==> config.mk <==
export PLATFORM = ihp-sg13g2
export DESIGN_NAME = sw_logic_gate
export DESIGN_NICKNAME = d
export VERILOG_FILES = /design/src/rtl/sw_logic_gate.sv
export SDC_FILE = /design/constraint.sdc
export NUM_CORES = 1
export LEC_CHECK = 0
export ABC_AREA = 0
export BUFFER_PORTS_ARGS = -buffer_cell sg13g2_buf_2
export CELL_PAD_IN_SITES_DETAIL_PLACEMENT = 1
export CELL_PAD_IN_SITES_GLOBAL_PLACEMENT = 1
export CORE_AREA = 18 18 81 84
export CTS_CLUSTER_SIZE = 4
export DETAILED_ROUTE_END_ITERATION = 7
export DIE_AREA = 0 0 99 102
export MAX_ROUTING_LAYER = Metal4
export PLACE_DENSITY_LB_ADDON = 0.1
export SYNTH_ARGS = -nofsm -noshare
export SYNTH_HDL_FRONTEND = slang
export SYNTH_SLANG_ARGS = --single-unit
==> constraint.sdc <==
create_clock -name clk -period 2.6 [get_ports clk]
set_clock_uncertainty 0.15 [all_clocks]
set_input_delay 0.26 -clock clk [delete_from_list [all_inputs] [get_ports clk]]
set_output_delay 0.26 -clock clk [all_outputs]
set_load 0.01 [all_outputs]
==> src/rtl/sw_logic_gate.sv <==
// -----------------------------------------------------------------------------
// sw_logic_gate
//
// Purpose:
//   Combines WIDTH asynchronous board switches into one registered logic
//   result. Each switch is synchronised with two flops, then debounced by its
//   own counter. The debounced vector is reduced by the operation selected on
//   op, and the result is registered onto out.
//
// Parameters:
//   WIDTH            number of switch inputs (2..16)
//   DEBOUNCE_CYCLES  consecutive differing samples needed to accept a new
//                    switch level (1..255)
//
// Ports:
//   clk      in   single clock, all state updates on its rising edge
//   rst      in   synchronous active-high reset
//   sw       in   [WIDTH-1:0] asynchronous switch inputs
//   op       in   [2:0] operation select (0 AND, 1 OR, 2 XOR, 3 NAND,
//                 4 NOR, 5 XNOR, 6 pass d[0], 7 reserved)
//   out      out  registered logic result
//   changed  out  one-cycle pulse in the cycle after out changes value
//   op_err   out  registered flag, set while op selects the reserved code
// -----------------------------------------------------------------------------
module sw_logic_gate #(
    parameter int WIDTH           = 2,
    parameter int DEBOUNCE_CYCLES = 4
) (
    input  logic             clk,
    input  logic             rst,
    input  logic [WIDTH-1:0] sw,
    input  logic [2:0]       op,
    output logic             out,
    output logic             changed,
    output logic             op_err
);

    // Counter is wide enough to hold DEBOUNCE_CYCLES; it only ever reaches
    // DEBOUNCE_CYCLES-1 because the last differing sample commits instead.
    localparam int               CNT_W    = $clog2(DEBOUNCE_CYCLES + 1);
    localparam logic [CNT_W-1:0] CNT_LAST = CNT_W'(DEBOUNCE_CYCLES - 1);

    localparam logic [2:0] OP_AND  = 3'd0;
    localparam logic [2:0] OP_OR   = 3'd1;
    localparam logic [2:0] OP_XOR  = 3'd2;
    localparam logic [2:0] OP_NAND = 3'd3;
    localparam logic [2:0] OP_NOR  = 3'd4;
    localparam logic [2:0] OP_XNOR = 3'd5;
    localparam logic [2:0] OP_PASS = 3'd6;
    localparam logic [2:0] OP_RSVD = 3'd7;

    logic [WIDTH-1:0] s1;
    logic [WIDTH-1:0] s2;
    logic [WIDTH-1:0] stable;
    logic             out_prev;
    logic             out_next;
    logic             err_next;

    // Reduce the debounced vector according to the selected operation.
    // The reserved code forces a 0 result.
    function automatic logic apply_op(input logic [2:0] sel,
                                      input logic [WIDTH-1:0] d);
        logic r;
        case (sel)
            OP_AND:  r = &d;
            OP_OR:   r = |d;
            OP_XOR:  r = ^d;
            OP_NAND: r = ~&d;
            OP_NOR:  r = ~|d;
            OP_XNOR: r = ~^d;
            OP_PASS: r = d[0];
            default: r = 1'b0;
        endcase
        return r;
    endfunction

    // Two-flop synchroniser: s1 may go metastable, s2 is the first flop any
    // downstream logic is allowed to look at.
    always_ff @(posedge clk) begin
        if (rst) begin
            s1 <= '0;
            s2 <= '0;
        end else begin
            s1 <= sw;
            s2 <= s1;
        end
    end

    // Independent debounce per bit. A sample that agrees with the accepted
    // level clears the count, so any excursion shorter than DEBOUNCE_CYCLES
    // samples is forgotten entirely.
    for (genvar i = 0; i < WIDTH; i++) begin : g_deb
        logic [CNT_W-1:0] cnt;
        logic             stb;

        always_ff @(posedge clk) begin
            if (rst) begin
                cnt <= '0;
                stb <= 1'b0;
            end else if (s2[i] == stb) begin
                cnt <= '0;
            end else if (cnt == CNT_LAST) begin
                stb <= s2[i];
                cnt <= '0;
            end else begin
                cnt <= cnt + 1'b1;
            end
        end

        assign stable[i] = stb;
    end

    always_comb begin
        out_next = apply_op(op, stable);
        err_next = (op == OP_RSVD);
    end

    // Output register. changed compares out against its previous value, so
    // it rises in the cycle after out moves. Reset clears both out and
    // out_prev together, so leaving reset never produces a spurious pulse.
    always_ff @(posedge clk) begin
        if (rst) begin
            out      <= 1'b0;
            out_prev <= 1'b0;
            changed  <= 1'b0;
            op_err   <= 1'b0;
        end else begin
            out      <= out_next;
            op_err   <= err_next;
            out_prev <= out;
            changed  <= out ^ out_prev;
        end
    end

endmodule
==> results of run 1 <==
[placed cells by master (no fill, tap or decap)]
| cell | count |
|---|---|
| nor2b_1 | 6 |
| dfrbpq_1 | 16 |
| xnor2_1 | 5 |
| nand2_1 | 7 |
| a21oi_1 | 4 |
| nor2_1 | 4 |
| buf_2 | 14 |
| o21ai_1 | 3 |
| tiehi | 16 |
| mux2_1 | 1 |
| nor4_1 | 2 |
| nand2b_1 | 3 |
| nor3_1 | 9 |
| buf_1 | 2 |
| inv_1 | 2 |
[worst max-delay path: stages, from the launching register on]
cell and delay, ns:
dfrbpq_1 0.27, nor2b_1 0.14, mux2_1 0.10, o21ai_1 0.06
a21oi_1 0.07
[per-layer routing]
layer   global-route usage  routed length (um)
Metal2             0.06770                 914
Metal4                   0                  17
Metal5                   -                   0
Metal3             0.05091                 798
[state kept, by name, indices dropped and copies added, names as in the netlist]
| signal | count |
|---|---|
| g_deb.cnt | 6 |
| g_deb.stb | 2 |
| s1 | 2 |
| s2 | 2 |
| changed | 1 |
| op_err | 1 |
| out | 1 |
| out_prev | 1 |
[final cells by class]
type / count / area, um2
clock buffer: 5 / 45.36
fill: 296 / 2538
inverter: 2 / 10.89
multi-input combinational: 44 / 419.1
sequential: 16 / 783.8
tie: 16 / 116.1
timing repair buffer: 11 / 96.16
[stage by stage]
| step | setup WS (ns) | util | cell area, um2 |
|---|---|---|---|
| global route | 1.589 | 0.3670 | 1471 |
| floorplan | 1.712 | - | 1337 |
| global placement | 1.596 | 0.3557 | 1426 |
| CTS | 1.677 | 0.3670 | 1471 |
| finish | 1.693 | 0.3670 | 1471 |
| detailed placement | 1.594 | 0.3557 | 1426 |
[cell families (layout without fill, tap and decap cells)]
kind of cell           after synthesis  count (layout)
XOR/XNOR                             5               5
other                                1              16
multiplexers                         1               1
AND/OR/NAND/NOR                     31              31
flip-flops                          16              16
buffers and inverters                3              18
AO/OA/AOI/OAI                        7               7
[power by group through the flow]
stage          combinational [mW]  clock (mW)  sequential [mW]
4_1_cts                    0.0199      0.0958            0.340
3_3_place_gp               0.0198           0            0.345
2_1_floorplan              0.0109           0            0.345
6_report                   0.0199      0.0909            0.340
5_1_grt                    0.0226       0.107            0.340
3_5_place_dp               0.0198           0            0.345
[final timing paths]
path                                         end  slack [ns]  cells after the start
worst min-delay path            s1[1]$_SDFF_PP0_        0.07                      2
worst max register to register    out$_SDFF_PP0_        1.69                      4
worst min register to register  s2[1]$_SDFF_PP0_        0.11                      1
worst max-delay path              out$_SDFF_PP0_        1.69                      4
==> results by group, run 1 <==
Critical path
  – CP max FO: 7
  – FF-to-FF Start: g_deb[1].stb$_SDFFE_PP0P_
  – Crit path DAT: about 0.81 ns
  – Setup crit start: g_deb[1].stb$_SDFFE_PP0P_
  – CP startpoint kind: flip-flop
  – Critical path class: flip-flop to flip-flop
  – Critical Path RT: around 2.5 ns
  – Crit. End Element: flip-flop

Synth
  – Yosys top cell by area: dfrbpq_1
  – Synth Cell Area: between 1000 and 1500 um2
  – #FFs+latches synth: 16
  – Yosys top cell area share: 0.6381
  – Sequential share of the synthesized area: 0.6381
  – Syn Inst Count: 64
  – Most frequent cell after synthesis: dfrbpq_1
  – Post-synth top flop: dfrbpq_1
  – Synthesized area per cell: between 15 and 20 um2
  – Synth area leaders: dfrbpq_1 64%, nor3_1 6.6%, xnor2_1 5.9%, nor2b_1 4.4%, nand2_1 4.1%
  – Synth unique cells: 14
  – Post-synthesis xor/xnor area fraction: 0.05908
  – Proportion of synthesized area in mux cells: 0.01477
  – Commonest cells in the netlist: 16 x dfrbpq_1, 9 x nor3_1, 7 x nand2_1
  – Post-synthesis simple-gate area fraction: 0.2157
  – Compound-cell area share of the yosys netlist: 0.05170
  – Syn. warnings: 1
  – Largest family of logic cells by synthesized area: simple AND/OR/NAND/NOR gates

Drt
  – Vias per cell: approximately 5.0
  – WL/cell: around 18 um
  – Pre-antenna DRT Iters: 3
  – DR iter-0 viols: 37
  – Total number of vias: between 400 and 500
  – Routed Antenna Nets: 0
  – DRC errors left: 0
  – Final wirelength: between 1500 and 2000 um

STA
  – Shortest period the worst path allows: between 0.9 and 1 ns
  – Slew Limit Fails: 0
  – Hold Vio Cnt, Final: 0
  – Max-slew headroom: 0.9337
  – Max Fclk: 1.103 GHz
  – Setup TNS: 0 ns
  – Setup-failing EPs final: 0
  – Final Cycle Share: 0.3487
  – Worst slew pin tran: approximately 0.17 ns
  – Final Hold Slack: 0.07416 ns
  – Max-fanout violation count: 0
  – RSZ-0062 raised after global routing: no

Pwr
  – Sequential power share: 0.754
  – Logic pwr share: 0.044
  – Maximum VDD drop: roughly 1.2 mV
  – Pwr dens: between 300 and 400 nW/um2
  – Net Switching: around 0.065 mW
  – Leak Pwr: between 150 and 200 nW
  – Clock Power Share: 0.201
  – Cell-internal power: between 0.3 and 0.4 mW
  – Total chip power: 0.4512 mW
  – Switching Fraction: 0.1448

Global routing
  – First-pass GRT wire length: ~3000 um
  – Overflow after GRT: 0
  – Gr usage total: 0.04046
  – Initial antenna violation count: 0
  – Number of global-route vias before repair: 487
  – Largest net degree at the start of global routing: 9

Clock network
  – Root Driver: buf_2
  – Clk sinks: 16
  – Skew-Pair Late Insertion Delay: between 0.15 and 0.2 ns
  – Clock transition at path regs: around 0.050 ns
  – Num CTS Buffers: 5
  – Htree depth: 2
  – Post-CTS resize count: 0
  – Post-CTS Setup Bufs: 0
  – Cts hold-fix bufs: 0
  – Clock buffer depth: 2
  – TritonCTS clock tree: built

Floorplan
  – DIE HEIGHT: between 100 and 150 um
  – DIE WIDTH: a little under 100 um
  – Core area: between 4000 and 5000 um2
  – Die area: around 10000 um2
  – Io pins: 10
  – Row cnt: 17
  – Tap cells: 0
  – Initial Util: 0.3063

Finish
  – ANT cells: 0
  – Layout area overhead: 19.79%
  – Layout Cells excl Fill: 94
  – Final net count: 103
  – Layout cell share with drive strength beyond 1: 0.1489

Place
  – Placed Cells: roughly 90
  – Port Buf Inserts: 9
  – Post-DP HPWL: between 1000 and 1500 um
  – Routability congestion estimate: 0.5619

Outcome
  – Status: finished clean

Worst hold path
  – Hold wc startpoint: sw[1]
  – Hold WC Path Type: input pin to flip-flop

Job
  – # Max-Cap Violations: 0
(Power assumes the default switching activity.)
==> run 2: changes to the inputs <==
--- a/config.mk
+++ b/config.mk
@@ -5,7 +5,7 @@
 export SDC_FILE = /design/constraint.sdc
 export NUM_CORES = 1
 export LEC_CHECK = 0
-export ABC_AREA = 0
+export ABC_AREA = 1
 export BUFFER_PORTS_ARGS = -buffer_cell sg13g2_buf_2
 export CELL_PAD_IN_SITES_DETAIL_PLACEMENT = 1
 export CELL_PAD_IN_SITES_GLOBAL_PLACEMENT = 1
==> constraint.sdc (replaced) <==
create_clock -name clk -period 0.8 [get_ports clk]
set_clock_uncertainty 0.15 [all_clocks]
set_input_delay 0.08 -clock clk [delete_from_list [all_inputs] [get_ports clk]]
set_output_delay 0.08 -clock clk [all_outputs]
set_load 0.01 [all_outputs]
==> run 2 against run 1 <==
  * The run now ends with negative setup slack unresolved
  * Synthesized cell count grew 13%
  * Register-to-register slack lost 1.7 ns
  * First-iteration DRC count shrank 65%
  * Wire length grew 8.0%
  * Critical endpoint unchanged
  * Final cell count grew 18%
  * Highest routed layer is now Metal3
==> results by group, run 2 <==
Global routing
  – First-pass GRT wire length: 3204 um (+9.1%)
  – Largest net degree at the start of global routing: 9 (unchanged)
  – Overflow after GRT: 0 (unchanged)
  – Initial antenna violation count: 0 (unchanged)
  – Number of global-route vias before repair: 567 (+16%)
  – Gr usage total: 0.04392 (+0.003456)

STA
  – Max Fclk: about 1.2 GHz
  – RSZ-0062 raised after global routing: yes
  – Final Hold Slack: 0.004488 ns (-0.06967 ns)
  – Setup TNS: -0.01035 ns (-0.01035 ns)
  – Hold Vio Cnt, Final: 0 (unchanged)
  – Final worst slack: -0.01035 ns (-1.704 ns)
  – Max-fanout violation count: 0 (unchanged)
  – Slew Limit Fails: 0 (unchanged)
  – Max-slew headroom: 0.9295 (-0.004215)
  – Shortest period the worst path allows: 0.8103 ns
  – Setup-failing EPs final: 1 (+1)
  – Worst slew pin tran: 0.1768 ns (+0.01057 ns)
  – Final Cycle Share: 1.013

Pwr
  – Maximum VDD drop: 5.025 mV (+330%)
  – Pwr dens: 887.9 nW/um2 (+190%)
  – Leak Pwr: 141.7 nW (-7.3%)
  – Total chip power: 1.482 mW (+230%)

Place
  – Placed Cells: 97 (+9.0%)
  – Placed cell area: 1481 um2 (+3.8%)
  – Routability congestion estimate: 0.6067 (+8.0%)
  – Post-DP HPWL: 1383 um (+4.8%)
  – Port Buf Inserts: 9 (unchanged)
  – Pre-CTS setup slack: -0.04015 ns (-1.634 ns)

Synth
  – Yosys top cell by area: dfrbpq_1
  – Post-synthesis xor/xnor area fraction: 0 (-0.05908)
  – Post-synthesis simple-gate area fraction: 0.2324 (+0.01674)
  – Syn. warnings: 1 (unchanged)
  – Synth area leaders: dfrbpq_1 61%, nor3_1 6.3%, nand2_2 5.1%, a21oi_2 4.5%, nor2_1 4.5%
  – Commonest cells in the netlist: 16 x dfrbpq_1, 9 x nor3_1, 8 x nor2_1
  – Synth Cell Area: 1288 um2 (+4.9%)
  – Synthesized area per cell: 17.89 um2 (-6.8%)
  – Proportion of synthesized area in mux cells: 0 (-0.01477)
  – Synth unique cells: 14 (unchanged)
  – Syn Inst Count: 72 (+13%)
  – Yosys top cell area share: 0.6085 (-0.02966)
  – Sequential share of the synthesized area: 0.6085 (-0.02966)
  – Largest family of logic cells by synthesized area: simple AND/OR/NAND/NOR gates
  – Post-synth top flop: dfrbpq_1
  – Most frequent cell after synthesis: dfrbpq_1
  – Compound-cell area share of the yosys netlist: 0.1014 (+0.04971)
  – #FFs+latches synth: 16 (unchanged)

Clock network
  – Cts hold-fix bufs: 6 (+6)
  – TritonCTS clock tree: built
  – Clock buffer depth: 2 (unchanged)
  – Root Driver: buf_2
  – Clk sinks: 16 (unchanged)
  – Num CTS Buffers: 5 (unchanged)
  – Clock transition at path regs: 0.05 ns (about the same)
  – Htree depth: 2 (unchanged)
  – Skew-Pair Late Insertion Delay: 0.18 ns (about the same)

Critical path
  – Critical Path RT: 0.72 ns (-1.78 ns)
  – Reg2Reg Setup Slack: 0.01 ns (-1.68 ns)
  – Critical path class: input pin to flip-flop
  – CP max FO: 2 (-5)
  – Setup crit start: op[2]
  – Worst setup path end: out$_SDFF_PP0_
  – RR Endpoint: out$_SDFF_PP0_
  – CP startpoint kind: input pin
  – FF-to-FF Start: g_deb[0].stb$_SDFFE_PP0P_
  – Reg2Reg Depth: 6 (+2)
  – Crit path DAT: 0.73 ns (-0.08 ns)
  – Crit. End Element: flip-flop

Floorplan
  – Row cnt: 17 (unchanged)
  – DIE WIDTH: 99 um (unchanged)
  – Tap cells: 0 (unchanged)
  – Die area: 10100 um2 (unchanged)
  – Io pins: 10 (unchanged)
  – Initial Util: 0.3213 (+0.01493)
  – Core area: 4010 um2 (unchanged)
  – DIE HEIGHT: 102 um (unchanged)

Worst hold path
  – Hold WC Path Type: input pin to flip-flop
  – Hold depth: 4 (+2)

Finish
  – Top reg by flops: g_deb.cnt
  – Most frequent cells in the layout: 16 x tiehi, 15 x buf_2, 11 x dfrbpq_1
  – ANT cells: 0 (unchanged)
  – Layout cell share with drive strength beyond 1: 0.3333 (+0.1844)
  – Commonest non-fill, non-tap cell in the layout: tiehi
  – Layout Cells excl Fill: 111 (+18%)
  – Layout area overhead: 29.58%
  – Final net count: 120 (+17%)
  – Fillers: 290 (-2.0%)
  – Max reg flops: 6 (unchanged)
  – Util after Layout: 0.4163 (+0.04932)
  – Design Area, Final: 1669 um2 (+13%)

Drt
  – Vias per cell: 4.658 (-6.6%)
  – DR iter-0 viols: 13 (-65%)
  – Routed Antenna Nets: 0 (unchanged)
  – Total number of vias: 517 (+10%)
  – WL/cell: 16.84 um (-8.5%)
  – Final wirelength: 1869 um (+8.0%)
  – Pre-antenna DRT Iters: 3 (unchanged)
  – DRC errors left: 0 (unchanged)

Outcome
  – Status: finished, violations left
  – Failing checks: negative setup slack

Job
  – # Max-Cap Violations: 0 (unchanged)
[run 2: cell types whose count changed after synthesis, sizes merged]
cell	previous run	this run
nor4	2	0
nand3	0	2
o21ai	3	4
nor2	4	8
mux2	1	0
inv	2	8
nand2b	3	0
xnor2	5	0
a21oi	4	8
nand2	7	9
[run 2: power breakdown]
part           switching, mW  internal [mW]
registers            0.00646           1.10
logic                 0.0397         0.0451
clock network          0.166          0.123
total                  0.212           1.27
[run 2: routing by layer]
layer / vias up / GRT usage / routed length [um]
Metal1: 307 / - / -
Metal2: 210 / 0.07193 / 1031
Metal3: 0 / 0.05648 / 837
Metal4: 0 / 0 / 0
Metal5: - / - / 0
[run 2: kinds of logic (layout without fill, tap and decap cells)]
kind of cell	count (synthesis)	after routing
AO/OA/AOI/OAI	12	12
buffers and inverters	9	33
flip-flops	16	16
other	1	16
AND/OR/NAND/NOR	34	34
[run 2: final cells by class]
class	instances	area, um2	share of cell area
sequential	16	792.9	0.4750
multi-input combinational	46	444.5	0.2663
timing repair buffer	20	217.7	0.1304
tie	16	116.1	0.06957
inverter	8	52.62	0.03152
clock buffer	5	45.36	0.02717
[run 2: critical path, stage by stage]
cell           delay [ns]
buf_2                0.07
dlygate4sd3_1        0.39
a21oi_2              0.07
nand2_2              0.06
a21oi_2              0.06
[run 2: what timing repair did]
| item | in CTS | in global routing |
|---|---|---|
| pin swaps | 0 | 6 |
| hold endpoints to repair | 9 | 3 |
| setup buffers | 1 | 2 |
| gates resized for setup | 2 | 5 |
| endpoints found under the setup margin | 3 | 6 |
[run 2: worst min path at each step]
stage          startpoint                         end  slack [ns]
6_report              rst  g_deb[0].cnt[2]$_SDFF_PP0_       0.004
5_1_grt               rst  g_deb[0].cnt[1]$_SDFF_PP0_       -0.01
4_1_cts               rst  g_deb[1].cnt[0]$_SDFF_PP0_      -0.005
3_5_place_dp        sw[0]            s1[0]$_SDFF_PP0_        0.09
3_3_place_gp        sw[0]            s1[0]$_SDFF_PP0_        0.08
2_1_floorplan       sw[0]            s1[0]$_SDFF_PP0_        0.02
